File: config.mk
export PLATFORM = ihp-sg13g2
export DESIGN_NAME = q_max_scanner
export DESIGN_NICKNAME = d
export VERILOG_FILES = /design/src/rtl/q_max_scanner.sv
export SDC_FILE = /design/constraint.sdc
export NUM_CORES = 1
export LEC_CHECK = 0
export ABC_CLOCK_PERIOD_IN_PS = 3560
export BUFFER_PORTS_ARGS = -buffer_cell sg13g2_buf_2
export CORE_ASPECT_RATIO = 0.7
export CORE_MARGIN = 30
export CORE_UTILIZATION = 55
export CTS_CLUSTER_DIAMETER = 40
export DETAILED_ROUTE_END_ITERATION = 8
export GPL_ROUTABILITY_DRIVEN = 0
export PLACE_DENSITY = 0.8
export SLEW_MARGIN = 10
export SYNTH_ARGS = -nofsm -noshare
export SYNTH_HDL_FRONTEND = slang
export SYNTH_SLANG_ARGS = --single-unit
export TNS_END_PERCENT = 20
File: constraint.sdc
create_clock -name clk -period 3.56 [get_ports clk]
set_clock_uncertainty 0.2 [all_clocks]
set_input_delay 1.068 -clock clk [delete_from_list [all_inputs] [get_ports clk]]
set_output_delay 1.068 -clock clk [all_outputs]
set_load 0.01 [all_outputs]
File: src/rtl/q_max_scanner.sv
// q_max_scanner: scans nine Q-table entries, returns best free cell and max Q.
// Optional epsilon-greedy exploration via `define Q_EPSILON_EXPLORE_EN.
module q_max_scanner #(
  parameter int Q_W     = 8,
  parameter int N_CELLS = 9,
  parameter int ADDR_W  = 4
) (
  input  logic               clk,
  input  logic               rst_n,
  input  logic               start,
  input  logic [N_CELLS-1:0] occupied,
`ifdef Q_EPSILON_EXPLORE_EN
  input  logic [7:0]         epsilon,
  output logic               explored,
`endif
  output logic               q_rd_en,
  output logic [ADDR_W-1:0]  q_rd_addr,
  input  logic [Q_W-1:0]     q_rd_data,
  output logic               busy,
  output logic               done,
  output logic [Q_W-1:0]     max_Q,
  output logic [ADDR_W-1:0]  best_action,
  output logic               no_move
);

  typedef enum logic [1:0] {
    IDLE,
    SCAN,
    DRAIN,
    DONE
  } state_t;

  state_t              state, state_n;
  logic [ADDR_W-1:0]   addr;
  logic [N_CELLS-1:0]  mask_r;
  logic [Q_W-1:0]      acc_max, acc_max_n;
  logic [ADDR_W-1:0]   acc_idx, acc_idx_n;
  logic                found, found_n;
  logic                prev_en;
  logic [ADDR_W-1:0]   prev_addr;
  logic [ADDR_W-1:0]   sel_idx;
  logic                scan;
  logic                last;
  logic                take;

  assign scan      = (state == SCAN);
  assign busy      = (state != IDLE);
  assign done      = (state == DONE);
  assign last      = (addr == ADDR_W'(N_CELLS - 1));
  assign take      = (state == IDLE) && start;
  assign q_rd_en   = scan && !mask_r[addr];
  assign q_rd_addr = scan ? addr : '0;

  // State register
  always_ff @(posedge clk or negedge rst_n) begin
    if (!rst_n) state <= IDLE;
    else        state <= state_n;
  end

  // Next-state logic
  always_comb begin
    state_n = state;
    unique case (state)
      IDLE:    if (start) state_n = SCAN;
      SCAN:    if (last) state_n = DRAIN;
      DRAIN:   state_n = DONE;
      DONE:    state_n = IDLE;
      default: state_n = IDLE;
    endcase
  end

  // Compare stage on the read issued one cycle earlier
  always_comb begin
    acc_max_n = acc_max;
    acc_idx_n = acc_idx;
    found_n   = found;
    if (prev_en && (!found || (q_rd_data > acc_max))) begin
      acc_max_n = q_rd_data;
      acc_idx_n = prev_addr;
      found_n   = 1'b1;
    end
  end

  // Scan address, latched mask, accumulators and read pipeline
  always_ff @(posedge clk or negedge rst_n) begin
    if (!rst_n) begin
      addr      <= '0;
      mask_r    <= '0;
      acc_max   <= '0;
      acc_idx   <= '0;
      found     <= 1'b0;
      prev_en   <= 1'b0;
      prev_addr <= '0;
    end else begin
      prev_en   <= q_rd_en;
      prev_addr <= addr;
      if (take) begin
        mask_r  <= occupied;
        addr    <= '0;
        acc_max <= '0;
        acc_idx <= '0;
        found   <= 1'b0;
      end else begin
        acc_max <= acc_max_n;
        acc_idx <= acc_idx_n;
        found   <= found_n;
        if (scan && !last) addr <= addr + 1'b1;
      end
    end
  end

`ifdef Q_EPSILON_EXPLORE_EN
  logic [7:0]        lfsr;
  logic [3:0]        lfsr_lo;
  logic [ADDR_W-1:0] rnd_n, rnd_r;
  logic              explore_r;
  logic [ADDR_W-1:0] lo_idx, hi_idx;
  logic              hi_v;

  assign lfsr_lo = lfsr[3:0];
  assign rnd_n   = (lfsr_lo >= 4'(N_CELLS))
                 ? ADDR_W'(lfsr_lo - 4'(N_CELLS))
                 : ADDR_W'(lfsr_lo);

  // Free-running x^8+x^6+x^5+x^4+1 LFSR
  always_ff @(posedge clk or negedge rst_n) begin
    if (!rst_n) lfsr <= 8'h01;
    else        lfsr <= {lfsr[6:0], lfsr[7] ^ lfsr[5] ^ lfsr[4] ^ lfsr[3]};
  end

  // Capture the explore decision and random start cell at request time
  always_ff @(posedge clk or negedge rst_n) begin
    if (!rst_n) begin
      explore_r <= 1'b0;
      rnd_r     <= '0;
    end else if (take) begin
      explore_r <= (lfsr < epsilon);
      rnd_r     <= rnd_n;
    end
  end

  // First free cell at or above rnd, else the lowest free cell
  always_comb begin
    lo_idx = '0;
    hi_idx = '0;
    hi_v   = 1'b0;
    for (int i = N_CELLS - 1; i >= 0; i--) begin
      if (!mask_r[i]) begin
        lo_idx = ADDR_W'(i);
        if (ADDR_W'(i) >= rnd_r) begin
          hi_idx = ADDR_W'(i);
          hi_v   = 1'b1;
        end
      end
    end
  end

  assign sel_idx = (explore_r && found_n)
                 ? (hi_v ? hi_idx : lo_idx)
                 : acc_idx_n;

  // Exploration flag, updated with the results
  always_ff @(posedge clk or negedge rst_n) begin
    if (!rst_n)              explored <= 1'b0;
    else if (state == DRAIN) explored <= explore_r && found_n;
  end
`else
  assign sel_idx = acc_idx_n;
`endif

  // Result registers, loaded entering DONE and held until the next one
  always_ff @(posedge clk or negedge rst_n) begin
    if (!rst_n) begin
      max_Q       <= '0;
      best_action <= '0;
      no_move     <= 1'b0;
    end else if (state == DRAIN) begin
      max_Q       <= acc_max_n;
      best_action <= sel_idx;
      no_move     <= !found_n;
    end
  end

endmodule

==> results of run 1 <==
## flip-flops by register name (all words and copies together) (netlist names)
name / flops
acc_max: 8
state: 2
addr: 4
max_Q: 8
mask_r: 9
found: 1
no_move: 1
prev_en: 1
prev_addr: 4
best_action: 4
acc_idx: 4
## power groups by stage
stage / registers (mW) / logic (mW) / clock network, mW
finish: 1.12 / 0.542 / 0.208
global route: 1.14 / 0.593 / 0.227
CTS: 1.12 / 0.550 / 0.209
detailed placement: 1.13 / 0.549 / 0
global placement: 1.12 / 0.533 / 0
floorplan: 1.10 / 0.395 / 0
## through the flow
| stage | cells | instance area (um^2) | utilization [%] | worst slack (ns) | hold WS, ns |
|---|---|---|---|---|---|
| after floorplan | 196 | 4000 | - | 1.36 | -0.00893 |
| after global placement | 242 | 4380 | 63.6 | 1.01 | -0.00461 |
| after detailed placement | 242 | 4380 | 63.6 | 0.936 | 0.00147 |
| after CTS | 253 | 4520 | 65.6 | 0.960 | 0.0148 |
| after global routing | 253 | 4520 | 65.6 | 0.864 | 0.0277 |
| final | 253 | 4520 | 65.6 | 0.989 | 0.0129 |
## kinds of logic after synthesis
logic type / count (synthesis) / synth area share, %
and+or+nand+nor: 69 / 14.7
muxes: 40 / 19.1
buffers and inverters: 18 / 3.40
AOI/OAI and AO/OA: 20 / 5.30
DFF: 46 / 56.3
xor gates and xnor gates: 3 / 1.09
## placed cells by master (no fill, tap or decap), types with 2 or more instances in the layout
master     n
inv_1     12
mux4_1     2
nand2_1   12
a21oi_1    2
and2_1    20
buf_1     15
dfrbpq_1  46
xnor2_1    2
nor2_1    16
mux2_1    38
a221oi_1   4
buf_2     39
o21ai_1   10
nor3_1     2
nand2b_1   9
a22oi_1    3
buf_4      9
nor2b_1    3
## synthesized netlist by cell type
cell type	instances	area [um^2]
or3_1	1	12.7
mux4_1	2	76.2
buf_4	1	14.5
xnor2_1	2	29.0
mux2_1	38	689
o21ai_1	10	90.7
nand4_1	1	10.9
nor3_1	2	18.1
nor2_1	16	116
nor4_1	1	10.9
a21oi_1	2	18.1
xor2_1	1	14.5
buf_1	6	43.5
dfrbpq_1	46	2250
inv_1	10	54.4
buf_8	1	23.6
nand3b_1	1	12.7
nand2b_1	9	81.6
a21o_1	1	12.7
nor2b_1	3	27.2
a221oi_1	4	58.1
nor2b_2	1	12.7
a22oi_1	3	32.5
and2_1	20	181
or2_1	1	9.07
nand2_1	12	87.1
nand3_1	1	9.07
## how the worst min path moves through the flow
stage | startpoint | endpoint | slack [ns]
after CTS | addr[3] | prev_addr[3] | 0.01
after global routing | addr[3] | prev_addr[3] | 0.03
after global placement | addr[3] | prev_addr[3] | -0.005
after detailed placement | addr[3] | prev_addr[3] | 0.001
final | addr[3] | prev_addr[3] | 0.01
after floorplan | addr[2] | prev_addr[2] | -0.009
## area by class of cell
type / instances / area [um^2] / share of cell area [%]
sequential: 46 / 2250 / 49.8
clock buffer: 9 / 131 / 2.89
inverter: 10 / 54.4 / 1.20
timing repair buffer: 54 / 463 / 10.2
clock inverter: 2 / 10.9 / 0.241
multi-input combinational: 132 / 1610 / 35.6
## metal layers
metal	GRT usage, %	wire length [um]
Metal5	0	0
Metal2	11.6	3890
Metal3	7.57	3070
Metal4	0	130
## worst max-delay path: stages, from the launching register on
cell and delay, ns:
dfrbpq_1 0.31, mux4_1 0.29, mux2_1 0.12, a221oi_1 0.20, buf_2 0.14
==> impl_metrics.tcl, run 1 <==
set metrics [dict create \
    viasPerCell 6.08 \
    syn_nets 216 \
    required_ns 2.29 \
    rsz0062_at_grt "no" \
    slew_viol_final 0 \
    hold_depth 0 \
    antenna_found_initial 0 \
    cts_resized 0 \
    synth_area_um2 4000 \
    cts_setup_buffers 0 \
    crit_arrival_ns 1.30 \
    core_area_um2 6890 \
    port_buffers 39 \
    totalWireLength_mm 7.09 \
    seq_area_frac_synth_pct 56.3 \
    hold_viol 0 \
    period_minus_slack_ns 2.57 \
    fillers 332 \
    power_mw 1.87 \
    htreeDepth 3 \
    ys_ff_latch 46 \
    cts_buffers 9 \
    grt_pass1_wl_mm 11.1 \
    grt_pass1_vias 1686 \
    crit_end "q_rd_en" \
    die_area_um2 21300 \
    fin_nets 273 \
    r2r_start "acc_max[2]" \
    ys_warn_count 1 \
    hp-class "reg2reg" \
    vias 1537 \
    drv_fanout 0 \
    critPathMaxFanout 7 \
    grt.overflow.total 0 \
    io_pins 40 \
    rows 18 \
    seqPwrFrac_pct 59.9 \
    hpwl_mm 5.67 \
    gr-usage-all-layers_pct 4.69 \
    die_height_um 131 \
    rr_worst_depth 7 \
    drive_gt1_share_pct 19.4 \
    clk_path_buf_depth 2 \
    startpoint_type "flop" \
    setup_viol 0 \
    drv_cap 0 \
    power_density_nw_per_um2 413 \
    firstDrtPassIters 4 \
    drc 0 \
    timing.fmax_mhz 389 \
    p_sw_mw 0.449 \
    setup.worst_path.class "reg2out" \
    p_clk_share_pct 11.1 \
    final.setup.tns_ns 0 \
    avgSynthCellArea_um2 20.4 \
    status "completed" \
    slew_headroom_pct 85.9 \
    cts_sinks 46 \
    ir_worst_vdd_v 0.00564 \
    antenna_left 0 \
    syn_to_final_growth_pct 13.1 \
    antennaDiodeCount 0 \
    wl_per_cell_um 28.0 \
    ctsHoldBuffers 0 \
    share_comb_of_total_power_pct 29.0 \
    cts_tree "built" \
    cts_root_buffer "buf_4" \
    nWellTaps 0 \
    die_w_um 162 \
    netlist_instances 196 \
    endpoint_kind "output port" \
    p_int_mw 1.42 \
    ff2ff_setup_slack_ns 1.89 \
    post-route-period-util_pct 72.2 \
    synth_cell_types 27 \
    cp-startpoint "addr[2]" \
    drtIter0Drc 118 \
    cellLeakagePower_nw 175 \
    tightest_slew_ns 0.355 \
    clk_pin_slew_ns 0.05 \
    r2r-end "max_Q[3]" \
    grt_max_degree 9 \
    initial_core_util_pct 58.1 \
    clk_latency_ns 0.23 \
    swShare_pct 24.0 \
]
(Power assumes the default switching activity.)
==> run 2, diff against run 1 <==
ABC_CLOCK_PERIOD_IN_PS = 2550   (was 3560)
clock period = 2.55 ns   (was 3.56 ns; I/O delays follow)
==> run 2 against run 1 <==
Net effect:
- critical path depth unchanged
- worst hold slack improved by 0.0023 ns
- total power up 40%
- via count shrank 0.39%
- worst setup slack lost 0.71 ns
- clock-buffer cell count unchanged
- critical endpoint unchanged
- largest cell class unchanged
==> impl_metrics.tcl, run 2 (synthesis results as in run 1) <==
set metrics [dict create \
    crit_arrival_ns 1.31 \
    io_pins 40 \
    most-common-layout-cells "dfrbpq_1 (46), buf_2 (40), mux2_1 (38), and2_1 (20), buf_1 (19)" \
    cts_resized 0 \
    drive_gt1_share_pct 19.4 \
    top_register "mask_r" \
    slew_viol_final 0 \
    startpoint_type "flop" \
    cts_tree "built" \
    grt_max_degree 9 \
    hold_viol 0 \
    grt_pass1_vias 1678 \
    multi_input_area_um2 1610 \
    power_density_nw_per_um2 572 \
    htreeDepth 3 \
    gr-usage-all-layers_pct 4.67 \
    reg.largest.list "mask_r (9), acc_max (8), max_Q (8)" \
    largest_reg_flops 9 \
    core_area_um2 6890 \
    firstDrtPassIters 4 \
    die_area_um2 21300 \
    setup.worst_path.class "reg2out" \
    nWellTaps 0 \
    clk_path_buf_depth 2 \
    die_height_um 131 \
    ctsHoldBuffers 0 \
    period_minus_slack_ns 2.27 \
    drv_cap 0 \
    cellLeakagePower_nw 175 \
    hp-start "addr[3]" \
    cts_root_buffer "buf_4" \
    finish.cell_count_without_fillers 258 \
    crit_buf_inv 1 \
    vias 1531 \
    status "completed" \
    rows 18 \
    cp-startpoint "addr[2]" \
    placed_cells 247 \
    grt.overflow.total 0 \
    viasPerCell 5.93 \
    clk_pin_slew_ns 0.04 \
    fillers 314 \
    setup_viol 0 \
    rsz0062_at_grt "no" \
    required_ns 1.59 \
    clk_latency_ns 0.23 \
    wl_per_cell_um 27.3 \
    final.setup.tns_ns 0 \
    final_common_cell "dfrbpq_1" \
    critPathMaxFanout 7 \
    grt_pass1_wl_mm 11.0 \
    totalWireLength_mm 7.04 \
    crit_chain "mux4_1 -> mux2_1 -> a221oi_1 -> buf_2" \
    die_w_um 162 \
    cts_sinks 46 \
    r2r_start "acc_max[5]" \
    slew_headroom_pct 87.5 \
    antenna_left 0 \
    hp-class "reg2reg" \
    antennaDiodeCount 0 \
    tightest_slew_ns 0.313 \
    drtIter0Drc 55 \
    cpMaxStageDelayCell "dfrbpq_1" \
    ir_worst_vdd_v 0.00342 \
    path_delay_family "multiplexers" \
    drv_fanout 0 \
    seq_area_um2 2250 \
    initial_core_util_pct 58.1 \
    cts_buffers 9 \
    post-route-period-util_pct 89.1 \
    drc 0 \
    hpwl_mm 5.62 \
    antenna_found_initial 0 \
    syn_to_final_growth_pct 14.0 \
    port_buffers 39 \
    endpoint_kind "output port" \
    cpPeakStageDelay_ns 0.31 \
    timing.fmax_mhz 440 \
    fin_nets 278 \
    cts_setup_buffers 0 \
]
[run 2: changes by cell type in the layout (fill, tap and decap cells not counted), sizes merged]
cell / delta
buf: +5
[run 2: path summary, 6_finish.rpt]
check | end | slack [ns] | depth (start not counted)
max in group asynchronous | acc_max[1] | 1.09 | 3
hold reg to reg | prev_addr[3] | 0.02 | 0
min in group asynchronous | mask_r[5] | 0.56 | 1
setup / recovery | q_rd_en | 0.28 | 4
setup reg to reg | max_Q[2] | 0.98 | 7
hold / removal | prev_addr[3] | 0.02 | 0
[run 2: stage by stage]
stage	hold slack, ns	total power, mW	utilization (%)	setup slack, ns	instance area (um^2)
detailed placement	0.00533	2.34	64.1	0.355	4420
CTS	0.0188	2.62	66.2	0.283	4560
floorplan	-0.00893	2.08	-	0.649	4000
global placement	0.00278	2.32	64.1	0.403	4420
finish	0.0152	2.61	66.2	0.279	4560
global route	0.0295	2.74	66.2	0.192	4560
[run 2: cell type report]
cell class | instances | share of cell area (%)
timing repair buffer | 59 | 11.0
clock inverter | 2 | 0.239
clock buffer | 9 | 2.86
inverter | 10 | 1.19
sequential | 46 | 49.4
multi-input combinational | 132 | 35.3
[run 2: where the power goes]
| group | switching (mW) | internal (mW) |
|---|---|---|
| clock network | 0.156 | 0.132 |
| registers | 0.148 | 1.41 |
| logic | 0.322 | 0.439 |
| total | 0.626 | 1.98 |
[run 2: layer usage]
metal   vias to the layer above  wire, um  global-route usage [%]
Metal1                      836         -                       -
Metal2                      684      3800                    11.5
Metal3                       11      3160                    7.61
Metal4                        0        75                       0
Metal5                        -         0                       0
==> run 3, diff against run 2 <==
HOLD_SLACK_MARGIN = 0.06   (was default)
==> run 3 against run 2 <==
Net effect:
- worst hold slack gained 0.084 ns
- highest routed layer unchanged
- critical path type unchanged
- die area is the same
- largest power group unchanged
- total power grew 0.18%
==> impl_metrics.tcl, run 3 (synthesis results as in run 1) <==
set metrics [dict create \
    clk_pin_slew_ns 0.04 \
    slew_headroom_pct 87.7 \
    die_area_um2 21300 \
    fin_nets 279 \
    setup_viol 0 \
    tightest_slew_ns 0.308 \
    hold_ws_ns 0.0988 \
    drv_fanout 0 \
    timing.fmax_mhz 444 \
    placed_cells 247 \
    ff2ff_setup_slack_ns 0.99 \
    cts_sinks 46 \
    placed_cell_area_um2 4420 \
    required_ns 1.59 \
    hpwl_mm 5.62 \
    wl_per_cell_um 27.3 \
    drive_gt1_share_pct 19.3 \
    cts_resized 0 \
    finish.cell_count_without_fillers 259 \
    rows 18 \
    ctsHoldBuffers 1 \
    die_height_um 131 \
    period_minus_slack_ns 2.25 \
    pre_cts_ws_ns 0.355 \
    most-common-layout-cells "dfrbpq_1 (46), buf_2 (40), mux2_1 (38), and2_1 (20), buf_1 (19)" \
    clk_latency_ns 0.23 \
    cts_root_buffer "buf_4" \
    totalWireLength_mm 7.07 \
    drc 0 \
    r2r_start "acc_max[5]" \
    hp-class "reg2reg" \
    gr-usage-all-layers_pct 4.69 \
    rsz0062_at_grt "no" \
    port_buffers 39 \
    cts_buffers 9 \
    drv_cap 0 \
    endpoint_kind "output port" \
    hold_depth 2 \
    rr_worst_depth 7 \
    top_register "mask_r" \
    htreeDepth 3 \
    status "completed" \
    drtIter0Drc 64 \
    cts_setup_buffers 0 \
    fin_ws_ns 0.298 \
    largest_reg_flops 9 \
    vias 1529 \
    nWellTaps 0 \
    final.setup.tns_ns 0 \
    setup.worst_path.class "reg2out" \
    antenna_left 0 \
    syn_to_final_growth_pct 14.4 \
    firstDrtPassIters 4 \
    r2r-end "max_Q[2]" \
    startpoint_type "flop" \
    ir_worst_vdd_v 0.00313 \
    core_area_um2 6890 \
    power_density_nw_per_um2 571 \
    fin_area_um2 4580 \
    reg.largest.list "mask_r (9), acc_max (8), max_Q (8)" \
    crit_end "q_rd_en" \
    io_pins 40 \
    viasPerCell 5.90 \
    initial_core_util_pct 58.1 \
    cts_tree "built" \
    die_w_um 162 \
    cellLeakagePower_nw 174 \
    antennaDiodeCount 0 \
    final_common_cell "dfrbpq_1" \
    crit_arrival_ns 1.29 \
    antenna_found_initial 0 \
    clk_path_buf_depth 2 \
    cp-startpoint "addr[2]" \
    slew_viol_final 0 \
    hold_viol 0 \
    grt_pass1_vias 1686 \
    post-route-period-util_pct 88.3 \
    grt_max_degree 9 \
    grt_pass1_wl_mm 11.0 \
    grt.overflow.total 0 \
    critPathMaxFanout 7 \
]
## run 3: critical path, stage by stage, from the launching register on
cell and delay [ns]:
dfrbpq_1 0.31, mux4_1 0.28, mux2_1 0.12, a221oi_1 0.21, buf_2 0.14
## run 3: layout make-up
class                           count  area, um^2
Fill cell                         313        2310
Sequential cell                    46        2250
Multi-Input combinational cell    132        1610
Timing Repair Buffer               60         517
Clock buffer                        9         131
Inverter                           10        54.4
Clock inverter                      2        10.9
## run 3: metal layers
layer,vias to the layer above,routed length (um),global-route usage [%]
Metal5,-,0,0
Metal4,0,80,0
Metal3,11,3180,7.64
Metal2,681,3810,11.5
Metal1,837,-,-
## run 3: stage by stage
stage / utilization (%) / total power [mW]
3_5_place_dp: 64.1 / 2.34
5_1_grt: 66.4 / 2.75
2_1_floorplan: - / 2.08
4_1_cts: 66.4 / 2.63
3_3_place_gp: 64.1 / 2.32
6_report: 66.4 / 2.62
## run 3: report_power, final
| part | internal [mW] | switching [mW] |
|---|---|---|
| registers | 1.41 | 0.148 |
| logic | 0.446 | 0.321 |
| clock network | 0.132 | 0.155 |
## run 3: how the worst min path moves through the flow
stage               slack [ns]  startpoint            to
floorplan               -0.009     addr[2]  prev_addr[2]
global placement         0.003     addr[3]  prev_addr[3]
detailed placement       0.005     addr[3]  prev_addr[3]
CTS                       0.09    max_Q[7]      max_Q[7]
global route              0.12     addr[0]  prev_addr[0]
finish                     0.1    max_Q[7]      max_Q[7]
